--- src/rtl/seq_wrap_monitor.sv ---
// Sequence monitor for a free-running CW-bit wrap-around counter: checks +1 steps,
// counts wraps (saturating), and reports lock / sequence-error status.
module seq_wrap_monitor #(
    parameter int CW     = 3,
    parameter int WRAP_W = 8,
    parameter int LOCK_N = 4
) (
    input  logic              cl,
    input  logic              r,
    input  logic [CW-1:0]     cin,
    input  logic              clr,
    output logic              wrap,
    output logic [WRAP_W-1:0] wrap_cnt,
    output logic              locked,
    output logic              seq_err,
    output logic              err_sticky,
    output logic [1:0]        state
);

    localparam int GR_W = $clog2(LOCK_N + 1);
    localparam logic [CW-1:0]     MAX_V  = '1;
    localparam logic [GR_W-1:0]   LOCK_V = GR_W'(LOCK_N);
    localparam logic [WRAP_W-1:0] WSAT   = '1;

    typedef enum logic [1:0] {
        S_IDLE   = 2'b00,
        S_TRACK  = 2'b01,
        S_LOCKED = 2'b10
    } state_t;

    state_t             state_q, state_d;
    logic [CW-1:0]      prev_q, prev_d;
    logic [GR_W-1:0]    good_run_q, good_run_d;
    logic               wrap_q, wrap_d;
    logic [WRAP_W-1:0]  wrap_cnt_q, wrap_cnt_d;
    logic               locked_q, locked_d;
    logic               seq_err_q, seq_err_d;
    logic               err_sticky_q, err_sticky_d;

    logic [CW-1:0]      expected;
    logic               is_good;
    logic               is_restart;
    logic               wrap_evt;
    logic [GR_W-1:0]    good_run_inc;
    logic [WRAP_W-1:0]  cnt_base;

    // A zero after a non-max value is an upstream restart, not an error.
    assign expected     = prev_q + CW'(1);
    assign is_good      = (cin == expected);
    assign is_restart   = !is_good && (cin == '0) && (prev_q != MAX_V);
    assign wrap_evt     = is_good && (prev_q == MAX_V);
    assign good_run_inc = (good_run_q == LOCK_V) ? good_run_q : good_run_q + GR_W'(1);

    always_comb begin
        state_d    = state_q;
        prev_d     = cin;
        good_run_d = good_run_q;
        wrap_d     = 1'b0;
        seq_err_d  = 1'b0;
        case (state_q)
            S_TRACK: begin
                if (is_good) begin
                    good_run_d = good_run_inc;
                    wrap_d     = wrap_evt;
                    if (good_run_inc == LOCK_V) begin
                        state_d = S_LOCKED;
                    end
                end else if (is_restart) begin
                    good_run_d = '0;
                end else begin
                    good_run_d = '0;
                    seq_err_d  = 1'b1;
                end
            end
            S_LOCKED: begin
                if (is_good) begin
                    good_run_d = good_run_inc;
                    wrap_d     = wrap_evt;
                end else begin
                    good_run_d = '0;
                    state_d    = S_TRACK;
                    seq_err_d  = !is_restart;
                end
            end
            default: begin
                // IDLE (and the unused 11 encoding): first sample is only captured.
                good_run_d = '0;
                state_d    = S_TRACK;
            end
        endcase

        // clr is applied first so a same-edge wrap or error still registers.
        cnt_base     = clr ? '0 : wrap_cnt_q;
        wrap_cnt_d   = (wrap_d && (cnt_base != WSAT)) ? cnt_base + WRAP_W'(1) : cnt_base;
        err_sticky_d = seq_err_d | (!clr & err_sticky_q);
        locked_d     = (state_d == S_LOCKED);
    end

    always_ff @(posedge cl) begin
        if (!r) begin
            state_q      <= S_IDLE;
            prev_q       <= '0;
            good_run_q   <= '0;
            wrap_q       <= 1'b0;
            wrap_cnt_q   <= '0;
            locked_q     <= 1'b0;
            seq_err_q    <= 1'b0;
            err_sticky_q <= 1'b0;
        end else begin
            state_q      <= state_d;
            prev_q       <= prev_d;
            good_run_q   <= good_run_d;
            wrap_q       <= wrap_d;
            wrap_cnt_q   <= wrap_cnt_d;
            locked_q     <= locked_d;
            seq_err_q    <= seq_err_d;
            err_sticky_q <= err_sticky_d;
        end
    end

    assign wrap       = wrap_q;
    assign wrap_cnt   = wrap_cnt_q;
    assign locked     = locked_q;
    assign seq_err    = seq_err_q;
    assign err_sticky = err_sticky_q;
    assign state      = state_q;

endmodule

--- config.mk ---
export PLATFORM = asap7
export DESIGN_NAME = seq_wrap_monitor
export DESIGN_NICKNAME = d
export VERILOG_FILES = /design/src/rtl/seq_wrap_monitor.sv
export SDC_FILE = /design/constraint.sdc
export NUM_CORES = 1
export LEC_CHECK = 0
export ABC_CLOCK_PERIOD_IN_PS = 497
export BUFFER_PORTS_ARGS = -buffer_cell BUFx2_ASAP7_75t_R
export CAP_MARGIN = 40
export CORE_MARGIN = 0.75
export CORE_UTILIZATION = 30
export CORNER = TC
export DETAILED_ROUTE_END_ITERATION = 10
export SETUP_SLACK_MARGIN = 30.0
export SYNTH_ARGS = -nofsm -noshare
export SYNTH_HDL_FRONTEND = slang
export SYNTH_SLANG_ARGS = --single-unit
--- constraint.sdc ---
# times in ps, capacitances in fF
create_clock -name cl -period 497 [get_ports cl]
set_input_delay 49.7 -clock cl [delete_from_list [all_inputs] [get_ports cl]]
set_output_delay 49.7 -clock cl [all_outputs]
set_load 10 [all_outputs]
# Yosys cells after proc, flatten, opt, wreduce, memory -nomap -nowiden
# Index checks and enable logic that the tools add are counted.
[classes]
n_mux = 13
eq_ne = 9
addsub = 3
reduce_logical = 10
n_bitwise = 2
[ops]
columns = ["cell", "n"]
rows = [
  ["$mux W8", 2],
  ["$eq A3 B3 Y1 const B", 3],
  ["$add A8 B1 Y8 const B", 1],
  ["$ne A8 B8 Y1 const B", 1],
  ["$add A3 B1 Y3 const B", 2],
  ["$mux W2", 3],
  ["$mux W1", 5],
  ["$eq A2 B2 Y1 const B", 2],
  ["$logic_and A1 B1 Y1", 4],
  ["$pmux W2 S2", 1],
  ["$eq A3 B3 Y1", 1],
  ["$logic_not A1 Y1", 3],
  ["$logic_not A3 Y1", 1],
  ["$mux W3", 1],
  ["$ne A3 B3 Y1 const B", 1],
  ["$reduce_and A3 Y1", 1],
  ["$eq A2 B1 Y1 const B", 1],
  ["$pmux W1 S2", 1],
  ["$reduce_or A2 Y1", 1],
  ["$and A1 B1 Y1", 1],
  ["$or A1 B1 Y1", 1],
]
[totals]
in_bits = 6
regBits = 20
out_inout_bits = 14
word_cells = 45

# Logic depth before layout (Yosys ltp)
# Gate-level depths: netlist of the first run.
[logic_depth]
word_depth = 9
ltp_mapped = 7

# Least setup slack after synthesis of the first run
# Ideal clock, no wire load.
[synth_timing]
path_kind = "reg2reg"
start = "register prev_q[1]"
end = "register wrap_cnt_q[7] (netlist: wrap_cnt[7])"
stages_incl_launch_ff = 7
t_arrival_ps = 232.3
path_buffers = 1
period_less_slack_ps = 252.5
setup_ps = 20.2
required_ps = 476.8
path_slack_ps = 244.5
path_cell_list = "DFFHQNx1 -> XOR2x2 -> AO221x2 -> AND3x1 -> BUFx6f -> AND3x1 -> OA21x2"
[synth_between]
elab_chain_len = 7
elab_cells_between_ends = 8
[synth_rtl]
columns = ["element", "line_no", "source"]
rows = [
  ["start: declaration", "32", "logic [CW-1:0] prev_q, prev_d;"],
  ["start signal: assignment", "111", "prev_q <= prev_d;"],
  ["$add A3 B1 Y3", "48", "assign expected = prev_q + CW'(1);"],
  ["$eq A3 B3 Y1", "49", "assign is_good = (cin == expected);"],
  ["$logic_and A1 B1 Y1", "51", "assign wrap_evt = is_good && (prev_q == MAX_V);"],
  ["$mux W1 *", "62, 76", ""],
  ["$mux W1 *", "n/a", ""],
  ["$logic_and A1 B1 Y1 *", "94", "wrap_cnt_d = (wrap_d && (cnt_base != WSAT)) ? cnt_base + WRAP_W'(1) : cnt_base;"],
  ["$mux W8 *", "94", ""],
  ["end signal: assignment", "114", "wrap_cnt_q <= wrap_cnt_d;"],
  ["end: declaration", "35", "logic [WRAP_W-1:0] wrap_cnt_q, wrap_cnt_d;"],
]
# Every way passes the cells marked *; elsewhere a longest branch is shown, timed or not.
# A chain may end at the register's enable or synchronous reset.

# Final worst setup path of the first run
[layout_timing]
start = "register prev_q[1]"
end = "register wrap_cnt_q[5] (netlist: wrap_cnt[5])"
# Same word-level chain as after synthesis.

==> metrics.md, run 1 <==
| Metric | Value |
|---|---|
| CP Launch Type | `register` |
| Cells after Synth | `105` |
| RSZ-0062 raised after global routing | `no` |
| Total power | `85.8 uW` |
| Core ar. | `43.7 sq um` |
| IO Pins | `20` |
| R2R setup slack | `223 ps` |
| WHS Endpoint | `prev_q[2]` |
| Global route overflow | `0` |
| Status | `completed` |
| Setup TNS Final | `0 ps` |
| Period minus WS final | `274 ps` |
| Hold path cells | `2` |
| Slowest-stage cell, CP | `DFFHQNx1` |
| Die Span Y | `8.28 um` |
| Setup violations, final | `0` |
| RD Place Congestion | `0.495` |
| Hold path startpoint | `cin[2]` |
| Top cell type's share of synthesized area | `0.401` |
| CTS tree | `built` |
| Via count | `918` |
| Worst-path maximum fanout | `8` |
| Post-cts hold buffer count | `0` |
| Clock sink count | `19` |
| Ant diodes | `0` |
| FP Rows | `24` |
| Crit path buf inv count | `0` |
| Skew final | `4.77 ps` |
| Final std cell area, no fill | `16.6 sq um` |
| Synth cell types | `27` |
| Wirelength, routed | `227 um` |
| CP endpoint kind | `register` |
| Sequential fraction of the synthesis area | `0.401` |
| Largest net degree at the start of global routing | `13` |
| Final Max Tran Viols | `0` |
| Buffers on Ports | `19` |
| GR Util All Layers | `0.0460` |
| YS warnings | `1` |
| Most frequent cells in the layout | `BUFx2 (22), DFFHQNx1 (19), INVx1 (17)` |
| Worst-path cell chain | `XOR2x2 -> AO221x2 -> AND3x1 -> OA211x2 -> OA21x2` |
| VDD IR max | `0.901 mV` |
| R2R depth | `5` |
| Most common cell after layout, fill and taps aside | `BUFx2` |
| XOR/XNOR share of the synthesized area | `0.0940` |
| PwrDens | `5180 nW/um^2` |
| Worst skew pair latency | `47 ps` |
| First-pass GRT wire length | `384 um` |
| Synth async-reset ratio | `0` |
| Worst R2R End | `wrap_cnt[5]` |
| Slew @ Worst Pin | `68.6 ps` |
| Worst path required time | `534 ps` |
| Fin crit share | `0.551` |
| Die Wd | `8.28 um` |
| Post-synth top flop | `DFFHQNx1` |
| Post-CTS sizing | `0` |
| Final core utilization | `0.379` |
| Fmax achieved | `3650 MHz` |
| Fin cells | `172` |
| Root Driver | `BUFx2` |
| H-tree Lvls | `1` |
| Die area | `68.6 sq um` |
| Starting density of the core | `0.316` |
| Fin Hold WS | `25.2 ps` |
| DRT M2 WL | `83 um` |
| Ratio of cells with drive above 1 in the final layout | `0.379` |
| Slew Limit Headroom | `0.786` |
| Placement Cell Area | `16.2 sq um` |
| Wire length on M3 | `109 um` |
| Total CTS buffers | `3` |
| Nets | `131` |
| Vias in the first global route | `919` |
| Leakage | `14.1 nW` |
| Starting DRT DRC Count | `6` |
| Vias per cell | `5.34` |
| Setup bufs post-CTS | `0` |
| Clk buf depth | `2` |
| Max incr delay on CP | `70 ps` |
| Pre-CTS setup slack | `217 ps` |
| Flops & latches, synth | `19` |
| Top post-synthesis cells by area | `DFFHQNx1 (40%), AND2x2 (6.3%), XNOR2x2 (5.8%)` |
| Avg Cell Area, Syn | `0.131 sq um` |
| Adder-Cell Fraction of Synth Area | `0` |
| CP arrival | `311 ps` |
| Fin. Hold Viols | `0` |
| Synth-to-layout area growth | `20.1%` |
| Worst setup margin | `223 ps` |
| Compound-Gate Fraction of Synth Area | `0.110` |
| Tightest Hold Check Type | `in -> reg` |
| Mapped Nets | `111` |
| RR Startpoint | `prev_q[1]` |
| Post-route ant nets | `0` |
| M4 Wirelength | `22 um` |
| Delay-heaviest family, CP | `compound AO/OA/AOI/OAI gates` |
| Cell total after placement | `168` |
| Post-synthesis simple-gate area fraction | `0.309` |
| Reported max-cap violation count | `0` |
| Residual DRC | `0` |
| Critical path class | `reg -> reg` |
| DR WL/cell | `1.32 um` |
| Pre-Repair DR Iteration Count | `2` |
| Post-synth top area cell | `DFFHQNx1` |
| Clk slew on worst S/H paths | `32 ps` |
| Dpl hpwl | `182 um` |
| Mapped cell area | `13.8 sq um` |
| Largest family of logic cells by synthesized area | `simple AND/OR/NAND/NOR gates` |
[cell type report]
class	instances	area [sq um]
fillers	223	27.2
multi-input cells	65	7.09
flip-flops and latches	19	5.54
well taps	48	1.40
repair buffers	19	1.39
inverters	17	0.744
clock buffers	4	0.423
[synthesized netlist by cell type, types with 2 or more instances]
library cell	count
AND2x2	10
AND3x1	9
AND4x1	4
AO21x1	3
AOI21x1	3
BUFx2	2
BUFx6f	2
DFFHQNx1	19
INVx1	17
NAND2x1	4
NOR2x1	6
NOR3x1	2
OA21x2	3
OR4x1	2
OR5x1	2
XNOR2x2	5
XOR2x2	2
[worst register-to-register path: stages (launching register included)]
cell,delay [ps]
DFFHQNx1,70
XOR2x2,40
AO221x2,40
AND3x1,55
OA211x2,39
OA21x2,21
[sequential cells by signal, summed over array words and instances, names as in the netlist]
signal / count
err_sticky: 1
good_run_q: 3
locked: 1
prev_q: 3
seq_err: 1
state: 1
wrap: 1
wrap_cnt: 8
[per-layer routing]
| metal | GRT usage | vias up | share of wire |
|---|---|---|---|
| M3 | 0.0936 | 47 | 0.48 |
| M6 | 0 | 0 | 0 |
| M1 | - | 385 | - |
| M4 | 0.0281 | 15 | 0.097 |
| M7 | 0 | - | 0 |
| M5 | 0.0186 | 0 | 0.053 |
| M2 | 0.0831 | 471 | 0.37 |
[logic make-up (layout without fill, tap and decap cells)]
family | Yosys count | in the layout
compound gates | 13 | 13
xor+xnor | 8 | 8
buf+inv | 21 | 40
simple gates | 44 | 44
flops | 19 | 19
[how the worst max path moves through the flow]
| stage | startpoint | endpoint | cells after the start |
|---|---|---|---|
| floorplan | prev_q[1] | wrap_cnt[7] | 6 |
| global placement | cin[1] | wrap_cnt[5] | 6 |
| detailed placement | cin[1] | wrap_cnt[5] | 6 |
| CTS | prev_q[1] | wrap_cnt[5] | 5 |
| global route | prev_q[1] | wrap_cnt[5] | 5 |
| finish | prev_q[1] | wrap_cnt[5] | 5 |
[where the power goes]
group          total, mW  leakage (nW)  switching (mW)  internal [mW]
sequential        0.0467          4.21        0.000921         0.0458
clock             0.0290         0.512          0.0144         0.0146
combinational     0.0101          9.37         0.00623        0.00385
total             0.0858          14.1          0.0215         0.0643
Note: power is estimated with default switching activity, not from simulation.
==> inputs of run 2 (changes only) <==
- ABC_CLOCK_PERIOD_IN_PS: 497 -> 240
- clock period: 497 -> 240 ps (I/O delays scaled with it)
==> run 2 against run 1 <==
Net effect:
- the flow now finishes with violations (negative setup slack)
- die area is the same
- combinational power increased to 2.9 times the previous value
- final cell count grew 13%
- maximum frequency is 7.6% higher
- critical path depth up 1
- global-route usage rose by 0.28 points
- first-iteration DRC count rose to 2.8 times the previous value
- sequential share of layout area is 4.1 points lower
- clock power up 58%
- critical endpoint is now wrap_cnt[2]
- highest routed layer unchanged
==> metrics.md, run 2 (synthesized netlist as in run 1, its figures left out) <==
| Metric | Value |
|---|---|
| Status | `finished with violations` |
| Failing checks | `negative setup slack` |
| Die area | `68.6 sq um (unchanged)` |
| Fmax achieved | `3930 MHz (+7.6%)` |
| Power Internal | `126 uW (+95%)` |
| Placement Cell Area | `17.1 sq um (+6.0%)` |
| DR WL/cell | `1.34 um (+1.2%)` |
| RD Place Congestion | `0.500 (+1.1%)` |
| Reported max-cap violation count | `0 (unchanged)` |
| Buffers on Ports | `19 (unchanged)` |
| Worst R2R End | `wrap_cnt[2]` |
| Slowest-stage cell, CP | `DFFHQNx1` |
| Setup violations, final | `8 (+8)` |
| Most common cell after layout, fill and taps aside | `BUFx2` |
| Starting DRT DRC Count | `17 (+11)` |
| Die Span Y | `8.28 um (unchanged)` |
| Hold path cells | `2 (unchanged)` |
| FP Rows | `24 (unchanged)` |
| Wirelength, routed | `259 um (+14%)` |
| Vias in the first global route | `1009 (+9.8%)` |
| R2R depth | `6 (+1)` |
| Gate power share | `0.170 (+0.052)` |
| # fillers | `215 (-3.6%)` |
| Sw Ratio | `0.267 (+0.0165)` |
| Slew Limit Headroom | `0.838 (+0.0526)` |
| Max incr delay on CP | `70 ps (about the same)` |
| Post-route ant nets | `0 (unchanged)` |
| Total CTS buffers | `3 (unchanged)` |
| Fin. Hold Viols | `0 (unchanged)` |
| IO Pins | `20 (unchanged)` |
| R2R setup slack | `-14 ps (-238 ps)` |
| Root Driver | `BUFx2` |
| M2 Resource Use GR | `0.0949 (+0.0118)` |
| Worst skew pair latency | `46 ps (about the same)` |
| Dpl hpwl | `195 um (+7.3%)` |
| RSZ-0062 raised after global routing | `yes` |
| GR Util All Layers | `0.0488 (+0.00284)` |
| Starting density of the core | `0.316 (unchanged)` |
| Worst setup margin | `-14.5 ps (-238 ps)` |
| Worst-path maximum fanout | `4 (-4)` |
| Final std cell area, no fill | `18.9 sq um (+14%)` |
| Via count | `1029 (+12%)` |
| Synth-to-layout area growth | `36.9%` |
| Setup TNS Final | `-61.1 ps (-61.1 ps)` |
| Worst-path cell chain | `OR4x1 -> AOI21x1 -> BUFx3 -> AND5x2 -> XNOR2x2 -> AND2x2` |
| Sequential fraction of design power | `0.563 (+0.018)` |
| CP Launch Type | `register` |
| Fin crit share | `1.06 (+0.509)` |
| Pre-Repair DR Iteration Count | `2 (unchanged)` |
| RR Startpoint | `prev_q[0]` |
| Final Max Tran Viols | `0 (unchanged)` |
| Vias per cell | `5.30 (-0.62%)` |
| Clk buf depth | `2 (unchanged)` |
| Core ar. | `43.7 sq um (unchanged)` |
| M3 usage | `0.106 (+0.0128)` |
| Multi-input logic area | `7.33 sq um (+3.5%)` |
| Hold path startpoint | `r` |
| Period minus WS final | `254 ps (-19.4 ps)` |
| Final core utilization | `0.432 (+0.0530)` |
| WHS Endpoint | `wrap` |
| PwrDens | `9080 nW/um^2 (+75%)` |
| Largest net degree at the start of global routing | `13 (unchanged)` |
| First-pass GRT wire length | `419 um (+9.1%)` |
| VDD IR max | `1.79 mV (+98%)` |
| Skew final | `3.71 ps (-1.06 ps)` |
| Critical path class | `reg -> reg` |
| Clock power frac | `0.267 (-0.071)` |
| Most frequent cells in the layout | `BUFx2 (22), DFFHQNx1 (19), BUFx3 (19)` |
| Slew @ Worst Pin | `51.8 ps (-16.8 ps)` |
| Switching pwr | `45.8 uW (+110%)` |
| Die Wd | `8.28 um (unchanged)` |
| Grt peak-use layer | `M3` |
| Ratio of cells with drive above 1 in the final layout | `0.500 (+0.121)` |
| Tightest Hold Check Type | `in -> reg` |
| FF/Latch Area | `5.54 sq um (unchanged)` |
| Clk slew on worst S/H paths | `32 ps (about the same)` |
| Routing usage on M4 | `0.0104 (-0.0177)` |
| Max reg flops | `8 (unchanged)` |
| Ant diodes | `0 (unchanged)` |
| Leakage | `18.4 nW (+31%)` |
| Nets | `153 (+17%)` |
| CP endpoint kind | `register` |
| CP arrival | `300 ps (-11 ps)` |
| H-tree Lvls | `1 (unchanged)` |
| Residual DRC | `0 (unchanged)` |
| Clock sink count | `19 (unchanged)` |
| Global route overflow | `0 (unchanged)` |
| Worst path required time | `286 ps (-248 ps)` |
| CTS tree | `built` |
==> run 2: cell count changes in the layout (fill, tap and decap cells not counted), sizes merged <==
| cell | previous run | this run |
|---|---|---|
| BUF | 23 | 45 |
==> run 2: area by class of cell <==
class,instances,share of cell area
multi-input combinational,65,0.388
sequential,19,0.293
timing repair buffer,41,0.188
tap,48,0.0741
inverter,17,0.0409
clock buffer,4,0.0154
==> run 2: timing repair <==
action / in CTS / in global routing
pin swaps: 11 / 1
endpoints found under the hold margin: 2 / 1
resized for setup: 7 / 8
hold buffers: 2 / 1
endpoints found under the setup margin: 17 / 21
setup buffers: 4 / 4
==> run 2: how the worst max path moves through the flow <==
stage               startpoint  cells past startpoint           to  slack, ps
CTS                  prev_q[0]                      6  wrap_cnt[2]        -13
finish               prev_q[0]                      6  wrap_cnt[2]        -14
global route         prev_q[1]                      7  wrap_cnt[2]        -20
floorplan            prev_q[1]                      6  wrap_cnt[7]        -11
detailed placement   prev_q[1]                      6  wrap_cnt[2]        -20
global placement     prev_q[1]                      6  wrap_cnt[2]        -17
==> run 2: through the flow <==
stage	worst slack (ps)	hold WS (ps)	total power [mW]	cells
2_1_floorplan	-11.4	29.8	0.118	105
3_3_place_gp	-17.0	54.1	0.125	179
3_5_place_dp	-19.9	54.6	0.125	179
4_1_cts	-12.8	0.484	0.172	189
5_1_grt	-19.5	5.27	0.177	194
6_report	-14.5	7.28	0.172	194
==> run 2: worst max-delay path, delay by kind of cell, from the launching register on <==
kind | cells | cell delay [ps]
AND/OR/NAND/NOR | 3 | 107
AO/OA/AOI/OAI | 1 | 19
XOR/XNOR | 1 | 35
flip-flops | 1 | 70
buffers and inverters | 1 | 24
==> run 2: routing by layer <==
| layer | routed length, um | part of all wire |
|---|---|---|
| M2 | 100 | 0.39 |
| M3 | 131 | 0.51 |
| M4 | 16 | 0.062 |
| M5 | 11 | 0.042 |
| M6 | 0 | 0 |
| M7 | 0 | 0 |
==> run 2: power by group through the flow <==
stage          sequential (mW)  clock, mW  combinational (mW)
2_1_floorplan            0.101          0              0.0171
3_3_place_gp             0.101          0              0.0241
3_5_place_dp             0.101          0              0.0243
4_1_cts                 0.0966     0.0471              0.0279
5_1_grt                 0.0967     0.0498              0.0303
6_report                0.0966     0.0458              0.0292
==> inputs of run 3 (changes only) <==
- ABC_AREA: not set -> 1
==> run 3 against run 2 <==
Net effect:
- the flow still finishes with violations (negative setup slack)
- critical endpoint is now wrap
- largest power group unchanged
- sequential power fell by 0.4%
- critical path depth rose by 3
- register-to-register slack improved by 4 ps
- largest cell class unchanged
==> metrics.md, run 3 <==
| Metric | Value |
|---|---|
| Status | `finished with violations` |
| Failing checks | `negative setup slack` |
| Avg Cell Area, Syn | `0.129 sq um (-1.6%)` |
| Largest family of logic cells by synthesized area | `simple AND/OR/NAND/NOR gates` |
| Die Span Y | `9.02 um (+8.9%)` |
| Total power | `166 uW (-3.4%)` |
| Mapped Nets | `137 (+23%)` |
| Starting DRT DRC Count | `16 (-1)` |
| Post-synthesis simple-gate area fraction | `0.329 (+0.0199)` |
| Synth-to-layout area growth | `26.3%` |
| Worst setup margin | `-10.7 ps (+3.76 ps)` |
| Clock sink count | `19 (unchanged)` |
| Synth cell types | `23 (-15%)` |
| Top post-synthesis cells by count | `INVx1 (22), DFFHQNx1 (19), NOR2x1 (15)` |
| Period minus WS final | `251 ps (-3.76 ps)` |
| Setup violations, final | `12 (+4)` |
| Critical path class | `reg -> reg` |
| Root Driver | `BUFx2` |
| H-tree Lvls | `1 (unchanged)` |
| CP Launch Type | `register` |
| Die Wd | `9.02 um (+8.9%)` |
| Nets | `173 (+13%)` |
| Multi-input logic area | `9.97 sq um (+36%)` |
| PwrDens | `7740 nW/um^2 (-15%)` |
| Top post-synthesis cells by area | `DFFHQNx1 (33%), NOR2x1 (7.7%), AOI21x1 (7.6%)` |
| DR WL/cell | `1.19 um (-11%)` |
| XOR/XNOR share of the synthesized area | `0.0851 (-0.00886)` |
| Worst R2R End | `wrap` |
| Post-synth top flop | `DFFHQNx1` |
| Starting density of the core | `0.310 (-0.00577)` |
| Crit path to | `wrap` |
| Max reg flops | `8 (unchanged)` |
| Cells after Synth | `131 (+25%)` |
| Flops & latches, synth | `19 (unchanged)` |
| Sequential fraction of the synthesis area | `0.327 (-0.0745)` |
| Fin crit share | `1.04 (-0.0157)` |
| Reported max-cap violation count | `0 (unchanged)` |
| Buffers on Ports | `19 (unchanged)` |
| Vias in the first global route | `1182 (+17%)` |
| Pre-CTS setup slack | `-7.24 ps (+12.7 ps)` |
| FP Rows | `27 (+13%)` |
| Post-synth top area cell | `DFFHQNx1` |
| Most common cell after layout, fill and taps aside | `BUFx2` |
| Vias per cell | `5.03 (-5.1%)` |
| Routing usage on M4 | `0.0198 (+0.00945)` |
| M2 Resource Use GR | `0.102 (+0.00698)` |
| Fmax achieved | `3990 MHz (+1.5%)` |
| Top cell type's share of synthesized area | `0.327 (-0.0745)` |
| Core ar. | `54.7 sq um (+25%)` |
| Slew @ Worst Pin | `121 ps (+69.7 ps)` |
| Final Max Tran Viols | `0 (unchanged)` |
| RSZ-0062 raised after global routing | `yes` |
| Pre-Repair DR Iteration Count | `4 (+2)` |
| IO Pins | `20 (unchanged)` |
| Most frequent cells in the layout | `BUFx2 (25), INVx1 (20), DFFHQNx1 (18)` |
| CTS tree | `built` |
| Total CTS buffers | `3 (unchanged)` |
| Worst skew pair latency | `46 ps (about the same)` |
| Via count | `1107 (+7.6%)` |
| VDD IR max | `1.93 mV (+8.1%)` |
| Grt peak-use layer | `M2` |
| Die area | `81.3 sq um (+19%)` |
| CP arrival | `283 ps (-17 ps)` |
| Worst-path maximum fanout | `8 (+4)` |
| First-pass GRT wire length | `481 um (+15%)` |
| CP endpoint kind | `register` |
| YS warnings | `1 (unchanged)` |
| FF/Latch Area | `5.55 sq um (+0.26%)` |
| Leakage | `19.8 nW (+7.3%)` |
| R2R depth | `9 (+3)` |
| Post-route ant nets | `0 (unchanged)` |
| Global route overflow | `0 (unchanged)` |
| RD Place Congestion | `0.508 (+1.5%)` |
| Dpl hpwl | `212 um (+8.5%)` |
| Tightest Hold Check Type | `in -> reg` |
| Skew final | `3.57 ps (-0.139 ps)` |
| Largest net degree at the start of global routing | `11 (-2)` |
| Wirelength, routed | `262 um (+1.2%)` |
| Mapped cell area | `17.0 sq um (+23%)` |
| Ant diodes | `0 (unchanged)` |
| RR Startpoint | `prev_q[1]` |
| Worst path required time | `272 ps (-13 ps)` |
| GR Util All Layers | `0.0464 (-0.00241)` |
| Residual DRC | `0 (unchanged)` |
| Setup TNS Final | `-86.7 ps (-25.6 ps)` |
| # fillers | `281 (+31%)` |
| Clk buf depth | `2 (unchanged)` |
| CP startpoint | `prev_q[1]` |
| R2R setup slack | `-11 ps (+4 ps)` |
| M3 usage | `0.0957 (-0.0107)` |
| Fin. Hold Viols | `0 (unchanged)` |
| Adder-Cell Fraction of Synth Area | `0 (unchanged)` |
| Synth async-reset ratio | `0 (unchanged)` |
| Compound-Gate Fraction of Synth Area | `0.170 (+0.0604)` |
| Most frequent cell after synthesis | `INVx1` |
| Ratio of cells with drive above 1 in the final layout | `0.398 (-0.102)` |
| Slew Limit Headroom | `0.620 (-0.218)` |
| Clk slew on worst S/H paths | `33 ps (about the same)` |
==> run 3: worst min path at each step <==
| stage | start | to | slack (ps) | cells past startpoint |
|---|---|---|---|---|
| 3_3_place_gp | cin[0] | prev_q[0] | 49 | 2 |
| 3_5_place_dp | cin[0] | prev_q[0] | 49 | 2 |
| 2_1_floorplan | cin[0] | prev_q[0] | 27 | 1 |
| 6_report | r | locked | 4 | 2 |
| 5_1_grt | r | locked | 3 | 2 |
| 4_1_cts | r | good_run_q[1] | 4 | 2 |
==> run 3: worst max-delay path, stage by stage, from the launching register on <==
cell and delay (ps):
DFFHQNx1 58, BUFx6f 25, XOR2x2 34, NAND2x1 9, NAND2x1 13, OAI21x1 23, NOR2x2 19, NAND2x2 21
BUFx3 25, NOR2x1 9
==> run 3: timing repair <==
action / CTS / global route
resized for setup: 0 / 1
cloned: 0 / 0
hold buffers: 3 / 0
pin swaps: 4 / 1
endpoints found under the hold margin: 3 / 0
endpoints found under the setup margin: 16 / 17
setup buffers: 1 / 0
==> run 3: metal layers <==
layer | share of wire | wire, um
M2 | 0.40 | 105
M3 | 0.50 | 132
M5 | 0.015 | 4
M7 | 0 | 0
M4 | 0.073 | 19
M6 | 0 | 0
==> run 3: cell type report <==
class | instances | share of cell area
inverters | 23 | 0.0511
flip-flops and latches | 19 | 0.259
well taps | 54 | 0.0735
multi-input cells | 85 | 0.466
repair buffers | 35 | 0.137
clock buffers | 4 | 0.0136
==> run 3: where the power goes <==
part | total (mW) | leakage, nW | switching (mW) | internal (mW)
sequential | 0.0962 | 4.26 | 0.00166 | 0.0945
combinational | 0.0235 | 15.2 | 0.0146 | 0.00885
clock | 0.0461 | 0.273 | 0.0290 | 0.0170
==> run 3: logic make-up after synthesis <==
family | Yosys count
xor+xnor | 9
buf+inv | 27
simple gates | 51
compound gates | 25
flops | 19
==> run 3: stage by stage <==
| step | util | hold slack [ps] | instance area, sq um | std cells |
|---|---|---|---|---|
| floorplan | - | 27.4 | 17.1 | 131 |
| global placement | 0.380 | 49.0 | 20.8 | 212 |
| detailed placement | 0.380 | 49.4 | 20.8 | 212 |
| CTS | 0.391 | 3.57 | 21.4 | 220 |
| global route | 0.391 | 3.12 | 21.4 | 220 |
| finish | 0.391 | 3.93 | 21.4 | 220 |
